[config.mk]
export PLATFORM = ihp-sg13g2
export DESIGN_NAME = opcode_to_word
export DESIGN_NICKNAME = d
export VERILOG_FILES = /design/src/rtl/forth_pkg.sv /design/src/rtl/hex_digit.sv /design/src/rtl/opcode_to_word.sv
export SDC_FILE = /design/constraint.sdc
export NUM_CORES = 1
export LEC_CHECK = 0
export BUFFER_PORTS_ARGS = -buffer_cell sg13g2_buf_2
export CELL_PAD_IN_SITES_DETAIL_PLACEMENT = 2
export CELL_PAD_IN_SITES_GLOBAL_PLACEMENT = 2
export CORE_ASPECT_RATIO = 0.7
export CORE_MARGIN = 22
export CORE_UTILIZATION = 30
export DETAILED_ROUTE_END_ITERATION = 8
export GPL_ROUTABILITY_DRIVEN = 1
export PLACE_DENSITY_LB_ADDON = 0.1
export SETUP_SLACK_MARGIN = 0.5
export SYNTH_ARGS = -nofsm -noshare
export SYNTH_HDL_FRONTEND = slang
export SYNTH_HIERARCHICAL = 1
export SYNTH_SLANG_ARGS = --single-unit
[constraint.sdc]
create_clock -name i_clk -period 2.1 [get_ports i_clk]
set_input_delay 0.21 -clock i_clk [delete_from_list [all_inputs] [get_ports i_clk]]
set_output_delay 0.21 -clock i_clk [all_outputs]
set_load 0.005 [all_outputs]
[src/rtl/forth_pkg.sv]
// rtl/forth_pkg.sv - shared Forth opcode, ASCII and FSM definitions
package forth_pkg;

    typedef enum logic [3:0] {
        OP_IDLE     = 4'd0,
        OP_PUSH     = 4'd1,
        OP_POP      = 4'd2,
        OP_ADD      = 4'd3,
        OP_SUBTRACT = 4'd4,
        OP_MULTIPLY = 4'd5,
        OP_DIVIDE   = 4'd6,
        OP_DUP      = 4'd7,
        OP_ROT      = 4'd8,
        OP_SWAP     = 4'd9
    } op_t;

    localparam int OP_LAST = 9;

    localparam logic [7:0] ASCII_SPACE = 8'h20;
    localparam logic [7:0] ASCII_ZERO  = 8'h30;
    localparam logic [7:0] ASCII_A     = 8'h41;

    typedef enum logic [1:0] {
        ST_IDLE = 2'd0,
        ST_EMIT = 2'd1,
        ST_SEP  = 2'd2
    } state_t;

    // Length of a fixed-text word; PUSH is variable and handled separately.
    function automatic logic [2:0] word_len(input op_t op);
        logic [2:0] n;
        n = 3'd0;
        case (op)
            OP_POP, OP_ADD, OP_SUBTRACT, OP_MULTIPLY, OP_DIVIDE: n = 3'd1;
            OP_DUP, OP_ROT: n = 3'd3;
            OP_SWAP: n = 3'd4;
            default: n = 3'd0;
        endcase
        return n;
    endfunction

    // Character at index idx, counting down so idx 0 is the last character.
    function automatic logic [7:0] word_char(input op_t op, input logic [1:0] idx);
        logic [7:0] c;
        c = ASCII_SPACE;
        case (op)
            OP_POP:      c = 8'h2E;
            OP_ADD:      c = 8'h2B;
            OP_SUBTRACT: c = 8'h2D;
            OP_MULTIPLY: c = 8'h2A;
            OP_DIVIDE:   c = 8'h2F;
            OP_DUP: begin
                case (idx)
                    2'd2:    c = 8'h44;
                    2'd1:    c = 8'h55;
                    default: c = 8'h50;
                endcase
            end
            OP_ROT: begin
                case (idx)
                    2'd2:    c = 8'h52;
                    2'd1:    c = 8'h4F;
                    default: c = 8'h54;
                endcase
            end
            OP_SWAP: begin
                case (idx)
                    2'd3:    c = 8'h53;
                    2'd2:    c = 8'h57;
                    2'd1:    c = 8'h41;
                    default: c = 8'h50;
                endcase
            end
            default: c = ASCII_SPACE;
        endcase
        return c;
    endfunction

endpackage

[src/rtl/hex_digit.sv]
// rtl/hex_digit.sv - nibble to uppercase ASCII hex character
module hex_digit
    import forth_pkg::*;
(
    input  logic [3:0] nibble,
    output logic [7:0] ascii
);

    always_comb begin
        if (nibble < 4'd10) begin
            ascii = ASCII_ZERO + {4'd0, nibble};
        end else begin
            ascii = ASCII_A + {4'd0, nibble} - 8'd10;
        end
    end

endmodule

[src/rtl/opcode_to_word.sv]
// rtl/opcode_to_word.sv - renders Forth opcodes as space-separated ASCII text
module opcode_to_word
    import forth_pkg::*;
#(
    parameter int DATA   = 32,
    parameter int OPCODE = 16
) (
    input  logic              i_clk,
    input  logic              i_reset,
    input  logic              i_valid,
    output logic              o_ready,
    input  logic [OPCODE-1:0] i_opcode,
    input  logic [DATA-1:0]   i_data,
    output logic [7:0]        o_char,
    output logic              o_char_valid,
    input  logic              i_char_ready,
    output logic              o_err
);

    localparam int NIB  = DATA / 4;
    localparam int IDXW = $clog2(NIB + 4);

    state_t          state_q, state_d;
    op_t             op_q, op_d, op_in, sel_op;
    logic [DATA-1:0] data_q, data_d, sel_data;
    logic [IDXW-1:0] idx_q, idx_d, sel_idx, first_idx, digits;
    logic [7:0]      char_d, hex_char, cur_char;
    logic            char_valid_d, err_d, known;
    logic [3:0]      nib_sel;

    assign o_ready = (state_q == ST_IDLE) && !i_reset;
    assign op_in   = op_t'(i_opcode[3:0]);
    assign known   = (i_opcode <= OPCODE'(OP_LAST));

    // Leading-zero scan: position of the most significant non-zero nibble.
    always_comb begin
        digits = IDXW'(1);
        for (int i = 0; i < NIB; i++) begin
            if (i_data[i*4 +: 4] != 4'd0) begin
                digits = IDXW'(i + 1);
            end
        end
    end

    assign first_idx = (op_in == OP_PUSH) ? digits - IDXW'(1)
                                          : IDXW'(word_len(op_in)) - IDXW'(1);

    assign nib_sel = 4'(sel_data >> {sel_idx, 2'b00});

    hex_digit u_hex_digit (
        .nibble (nib_sel),
        .ascii  (hex_char)
    );

    assign cur_char = (sel_op == OP_PUSH) ? hex_char : word_char(sel_op, sel_idx[1:0]);

    always_comb begin
        state_d      = state_q;
        op_d         = op_q;
        data_d       = data_q;
        idx_d        = idx_q;
        char_d       = o_char;
        char_valid_d = o_char_valid;
        err_d        = 1'b0;
        // Outside IDLE the mux looks one character ahead so o_char can be registered.
        sel_op       = op_q;
        sel_data     = data_q;
        sel_idx      = idx_q - IDXW'(1);
        case (state_q)
            ST_IDLE: begin
                sel_op       = op_in;
                sel_data     = i_data;
                sel_idx      = first_idx;
                char_valid_d = 1'b0;
                if (i_valid) begin
                    if (!known) begin
                        err_d = 1'b1;
                    end else if (op_in != OP_IDLE) begin
                        op_d         = op_in;
                        data_d       = i_data;
                        idx_d        = first_idx;
                        char_d       = cur_char;
                        char_valid_d = 1'b1;
                        state_d      = ST_EMIT;
                    end
                end
            end
            ST_EMIT: begin
                if (i_char_ready) begin
                    if (idx_q == '0) begin
                        char_d  = ASCII_SPACE;
                        state_d = ST_SEP;
                    end else begin
                        idx_d  = idx_q - IDXW'(1);
                        char_d = cur_char;
                    end
                end
            end
            ST_SEP: begin
                if (i_char_ready) begin
                    char_valid_d = 1'b0;
                    state_d      = ST_IDLE;
                end
            end
            default: begin
                char_valid_d = 1'b0;
                state_d      = ST_IDLE;
            end
        endcase
    end

    always_ff @(posedge i_clk or posedge i_reset) begin
        if (i_reset) begin
            state_q      <= ST_IDLE;
            op_q         <= OP_IDLE;
            data_q       <= '0;
            idx_q        <= '0;
            o_char       <= 8'h00;
            o_char_valid <= 1'b0;
            o_err        <= 1'b0;
        end else begin
            state_q      <= state_d;
            op_q         <= op_d;
            data_q       <= data_d;
            idx_q        <= idx_d;
            o_char       <= char_d;
            o_char_valid <= char_valid_d;
            o_err        <= err_d;
        end
    end

endmodule
==> run metrics, run 1 <==
Final Max Slew Viols 0; status finished, violations left; clk sink count 52; CTS H-tree lvls 3; Worst Reg2Reg Path Length in Cells 15; net count after synthesis between 400 and 500; CTS tree built; hold crit path type in2reg; Sw Ratio 19.1%; pre-CTS WS -0.383 ns; post-synthesis sequential area ratio 40.4%; pwr dens 264 nW/um^2; part of the cycle the worst path needs 116%; P_int 1.79 mW; DR vias approximately 3800; Clock power frac 26.5%; Worst slew margin 88.8%; ys flop type dfrbpq_1; Leak 773 nW; final setup TNS -1.55 ns; Final min period between 2 and 2.5 ns; DRC viols 0; FILL cells approximately 1400; Mean Syn Cell Area 15.8 um^2; die span in y 165 um; crit path launch type input port; hpwl dp 14.9 mm; Layout Nets 666; Slew @ Worst Pin 0.280 ns; CP max stage delay 0.15 ns; count of cell types in the netlist 36; post-synthesis register bit count 52; sequential share of power 60.0%; Max clock buf depth 2; final setup fails 9; Tap Cells 0; synthesized netlist cell count 400; Post-Syn Area 6310 um^2; CP max stage cell buf_2; # port buffers 62; Worst path most repeated cell buf_1; IO Count 63; antenna viol nets, final 0; violated checks negative setup slack; area of the core a little over 20000 um^2; Initial DRC Count 184; crit path launch i_data[23]; largest net degree at the start of global routing 9; Root Driver buf_8; Yosys Warn Count 4; critical path class in2reg; maximum clock frequency 412 MHz; GRT Total Usage under 10%; PnR worst setup slack -0.327 ns; Rows 31; WP data required 2.17 ns; final setup skew 0.00371 ns; commonest non-fill, non-tap cell in the layout buf_1; Initial DRT Pass Iterations 4; clock buffer count from CTS 9; RSZ-0062 raised after global routing yes; Total Power 2.22 mW; initial core utilization 31.1%; final wirelength 19.8 mm; Worst R2R End o_char[0]; Setup crit end kind register; clock-pin transition on the worst setup and hold timing paths around 0.03 ns; WL/cell 32.2 um; via count of the first global-routing pass 4249; peak supply drop 6.34 mV; ratio of cells with drive above 1 in the final layout 24.8%; Die Span X 217 um; initial antenna violation count 0; CTS Hold Buffers Added 0; worst setup path endpoint idx_q[2]; ant diodes 0; Fin. Hold Viols 0; most used cells in the layout excluding fill and tap cells buf_1, buf_2, dfrbpq_1, o21ai_1, mux2_1; die area 35900 um^2; reg2reg start state_q[0]; Final Wtd Congestion 0.544; Max Cap Viol 0; crit path max fanout 2; first-pass GRT wire length 30.4 mm; GRT overflow 0; max-fanout violation count 0; area grow syn2layout 33.3%; via-per-instance ratio 6.12; CP arrival around 2.5 ns; Worst-Skew Late Latency ~0.18 ns; flop2flop setup slack -0.02 ns; Psw 424 uW; combinational power share around 14%
## per-layer routing
metal	track usage (%)	part of all wire, %	up-vias	wire length, um
Metal3	12.7	48	65	9510
Metal5	0	0	-	0
Metal1	-	-	1896	-
Metal2	18.1	50	1810	9930
Metal4	0.179	1.9	0	385
## synthesized netlist by cell type (2+ instances only)
| master | n | area (um^2) |
|---|---|---|
| a21o_1 | 8 | 102 |
| a21oi_2 | 2 | 29.0 |
| nor4_1 | 9 | 98.0 |
| and2_1 | 12 | 109 |
| a21oi_1 | 29 | 263 |
| mux2_1 | 44 | 798 |
| nand2_1 | 29 | 210 |
| or2_1 | 5 | 45.4 |
| nand4_1 | 4 | 43.5 |
| buf_1 | 15 | 109 |
| nand3b_1 | 4 | 50.8 |
| buf_8 | 6 | 142 |
| inv_1 | 16 | 87.1 |
| a221oi_1 | 13 | 189 |
| nor3_1 | 10 | 90.7 |
| o21ai_1 | 51 | 463 |
| nand2_2 | 2 | 21.8 |
| buf_4 | 7 | 102 |
| nor2_1 | 18 | 131 |
| xnor2_1 | 5 | 72.6 |
| nor2_2 | 2 | 21.8 |
| dfrbpq_1 | 52 | 2550 |
| a22oi_1 | 9 | 97.6 |
| nor2b_1 | 11 | 99.8 |
| nand3_1 | 7 | 63.5 |
| nand2b_1 | 16 | 145 |
| buf_2 | 4 | 36.3 |
| or4_1 | 2 | 29.0 |
## per-stage QoR
stage	instances	area, um^2	util, %	hold slack [ns]
2_1_floorplan	400	6360	-	0.268
3_3_place_gp	549	7460	36.8	0.274
3_5_place_dp	549	7460	36.8	0.275
4_1_cts	607	8170	40.4	0.173
5_1_grt	616	8410	41.5	0.180
6_report	616	8410	41.5	0.188
## layout make-up
class                   instances  area (um^2)  share of cell area, %
clock inverters                 4         21.8                  0.259
tie cells                       1         7.26                 0.0863
multi-input cells             299         3400                   40.5
clock buffers                   9          212                   2.52
inverters                      16         92.5                   1.10
repair buffers                235         2120                   25.2
flip-flops and latches         52         2550                   30.3
## timing repair
item                                    CTS  global route
gates resized for setup                  26            35
pin swaps                                29            25
setup buffers                            45             9
endpoints found under the setup margin    7            21
cloned                                    0             0
## kinds of logic after synthesis
| logic type | after synthesis | synth area share (%) |
|---|---|---|
| muxes | 45 | 13.0 |
| xor gates and xnor gates | 5 | 1.15 |
| AOI/OAI and AO/OA | 112 | 18.1 |
| and+or+nand+nor | 137 | 19.7 |
| other | 1 | 0.115 |
| DFF | 52 | 40.4 |
| buffers and inverters | 48 | 7.54 |
## power by group through the flow
stage / Sequential, mW / Clock (mW) / Combinational (mW)
after detailed placement: 1.34 / 0 / 0.253
final: 1.33 / 0.588 / 0.299
after global placement: 1.34 / 0 / 0.247
after global routing: 1.33 / 0.641 / 0.324
after floorplan: 1.34 / 0 / 0.140
after CTS: 1.33 / 0.604 / 0.277
## worst min-delay path by stage
| stage | from | end | slack (ns) | depth (start not counted) |
|---|---|---|---|---|
| after floorplan | o_char[7] | o_char[7] | 0.27 | 2 |
| after global placement | o_char[7] | o_char[7] | 0.27 | 2 |
| after detailed placement | o_char[7] | o_char[7] | 0.27 | 2 |
| after CTS | i_valid | o_err | 0.17 | 3 |
| after global routing | i_valid | o_err | 0.18 | 3 |
| final | i_valid | o_err | 0.19 | 3 |
## critical path, delay by kind of cell
family / cells / cell delay (ns)
AOI/OAI and AO/OA: 3 / 0.33
buffers and inverters: 22 / 1.63
and+or+nand+nor: 4 / 0.34
## sequential cells by signal (all words and copies together) (netlist names)
name          flops
data_q           32
o_char            8
idx_q             4
op_q              4
state_q           2
o_char_valid      1
o_err             1
No activity file was read; power rests on OpenSTA's default activity.
==> run 2, diff against run 1 <==
CTS_CLUSTER_DIAMETER = 200   (was default)
GPL_ROUTABILITY_DRIVEN = 0   (was 1)
PLACE_DENSITY = 0.81   (was default)
PLACE_DENSITY_LB_ADDON = default   (was 0.1)
==> run 2 against run 1 <==
- the flow still finishes with violations (negative setup slack)
- wire length is 27% higher
- sequential power about the same
- critical path depth down 8
- die area unchanged
- global-route usage increased by 0.73 points
- sequential cell count unchanged
- clock power up 1%
- non-clock buffer count up 31
- count of clock-buffer cells in the layout did not move
- critical endpoint is now o_char[0]
- largest cell class unchanged
- highest routed layer is now Metal5
==> run metrics, run 2 (synthesized netlist as in run 1, its figures left out) <==
WL/cell 38.9 um (was 32.2 um); maximum clock frequency 385 MHz (was 412 MHz); final setup fails 9 (unchanged); max reg flops 32 (unchanged); Reg with most FFs data_q (unchanged); DR vias 4272 (was 3771); initial antenna violation count 0 (unchanged); Fin. Hold Viols 0 (unchanged); CTS H-tree lvls 3 (unchanged); pwr dens 253 nW/um^2 (was 264 nW/um^2); initial core utilization 31.1% (unchanged); worst hold slack 0.186 ns (was 0.188 ns); # port buffers 62 (unchanged); area of the core 20200 um^2 (unchanged); violated checks negative setup slack (unchanged); FILL cells 1333 (was 1392); final setup skew 0.0129 ns (was 0.00371 ns); Worst R2R End o_char[0] (unchanged); most used cells in the layout excluding fill and tap cells buf_1, buf_2, dfrbpq_1, o21ai_1, mux2_1 (unchanged); IO Count 63 (unchanged); largest net degree at the start of global routing 9 (unchanged); first-pass GRT wire length 33.0 mm (was 30.4 mm); clock buffer count from CTS 9 (unchanged); Layout Nets 697 (was 666); RSZ-0062 raised after global routing yes (unchanged); Setup crit end kind register (unchanged); die span in y 165 um (unchanged); hpwl dp 15.4 mm (was 14.9 mm); crit path max fanout 5 (was 2); CTS tree built (unchanged); crit path launch type input port (unchanged); area grow syn2layout 43.8% (was 33.3%); ratio of cells with drive above 1 in the final layout 27.4% (was 24.8%); worst setup path endpoint o_char[0] (was idx_q[2]); peak supply drop 10.2 mV (was 6.34 mV); Slew @ Worst Pin 0.352 ns (was 0.280 ns); max-fanout violation count 0 (unchanged); part of the cycle the worst path needs 124% (was 116%); Final min period 2.60 ns (was 2.43 ns); antenna viol nets, final 0 (unchanged); placed cell areas 7390 um^2 (was 7460 um^2); DRC viols 0 (unchanged); Die Span X 217 um (unchanged); hold path start i_valid (unchanged); GRT Total Usage 8.30% (was 7.56%); CP arrival 2.67 ns (was 2.49 ns); Worst Reg2Reg Path Length in Cells 18 (was 15); via-per-instance ratio 6.60 (was 6.12); Final Max Slew Viols 0 (unchanged); flop2flop setup slack -0.32 ns (was -0.02 ns); Max clock buf depth 2 (unchanged); Worst slew margin 86.0% (was 88.8%); CTS Hold Buffers Added 0 (unchanged); WP data required 2.17 ns (about the same); critical path class in2reg (unchanged); Max Cap Viol 0 (unchanged); clock-pin transition on the worst setup and hold timing paths 0.04 ns (was 0.03 ns); ant diodes 0 (unchanged); commonest non-fill, non-tap cell in the layout buf_1 (unchanged); biggest regs data_q x32, o_char x8 (unchanged); Initial DRC Count 272 (was 184); hold crit path type in2reg (unchanged); final wirelength 25.2 mm (was 19.8 mm); Leak 750 nW (was 773 nW); Worst-Skew Late Latency 0.19 ns (was 0.18 ns); die area 35900 um^2 (unchanged); clk sink count 52 (unchanged); Final Cell Area 9070 um^2 (was 8410 um^2); reg2reg start state_q[0] (unchanged); status finished, violations left (unchanged); crit path launch i_data[29] (was i_data[23]); via count of the first global-routing pass 4265 (was 4249); Root Driver buf_8 (unchanged); Initial DRT Pass Iterations 4 (unchanged); PnR worst setup slack -0.495 ns (was -0.327 ns); GRT overflow 0 (unchanged); Rows 31 (unchanged); Tap Cells 0 (unchanged)
## run 2: timing repair
item	4_1_cts	5_1_grt
setup buffers	56	33
gates resized for setup	35	68
endpoints found under the setup margin	23	46
hold endpoints to repair	0	0
pin swaps	35	32
## run 2: routing by layer
layer | GRT usage (%) | wire, um
Metal4 | 0.231 | 1400
Metal5 | 0 | 36
Metal2 | 21.6 | 13100
Metal3 | 12.6 | 10600
## run 2: where the power goes
part,internal [mW],switching (mW)
combinational,0.177,0.194
sequential,1.33,0.00117
clock,0.322,0.272
total,1.83,0.467
## run 2: worst min path at each step
stage / endpoint / slack [ns] / depth (start not counted)
after floorplan: o_char[7] / 0.27 / 2
after global placement: o_char[7] / 0.27 / 2
after detailed placement: o_char[7] / 0.28 / 2
after CTS: o_err / 0.17 / 3
after global routing: o_err / 0.17 / 3
final: o_err / 0.19 / 3
## run 2: metrics by stage
step	std cells	util (%)	setup WS [ns]	total power, mW	setup TNS, ns
after detailed placement	545	36.5	-0.403	1.60	-1.91
final	647	44.8	-0.495	2.30	-3.32
after CTS	614	41.2	-0.0841	2.22	-0.198
after global routing	647	44.8	-0.571	2.36	-3.91
after global placement	545	36.5	-0.294	1.58	-1.24
after floorplan	400	-	-0.0745	1.48	-0.0745
## run 2: area by class of cell
| class | instances | area (um^2) | share of cell area, % |
|---|---|---|---|
| multi-input cells | 299 | 3430 | 37.8 |
| repair buffers | 266 | 2760 | 30.5 |
| flip-flops and latches | 52 | 2550 | 28.1 |
| clock buffers | 9 | 212 | 2.34 |
| inverters | 16 | 90.7 | 1.00 |
| clock inverters | 4 | 21.8 | 0.240 |
| tie cells | 1 | 7.26 | 0.0800 |
## run 2: critical path: stages
cell	delay [ns]
buf_8	0.06
nor4_2	0.19
nand4_1	0.17
buf_2	0.13
buf_2	0.10
nor3_2	0.08
a221oi_1	0.08
buf_2	0.13
buf_8	0.09
a221oi_1	0.12
a21oi_2	0.14
a221oi_1	0.18
buf_2	0.14
o21ai_1	0.10
xnor2_1	0.16
nor2_2	0.09
buf_1	0.09
nor3_2	0.09
nor3_2	0.05
o21ai_1	0.11
a21o_1	0.14
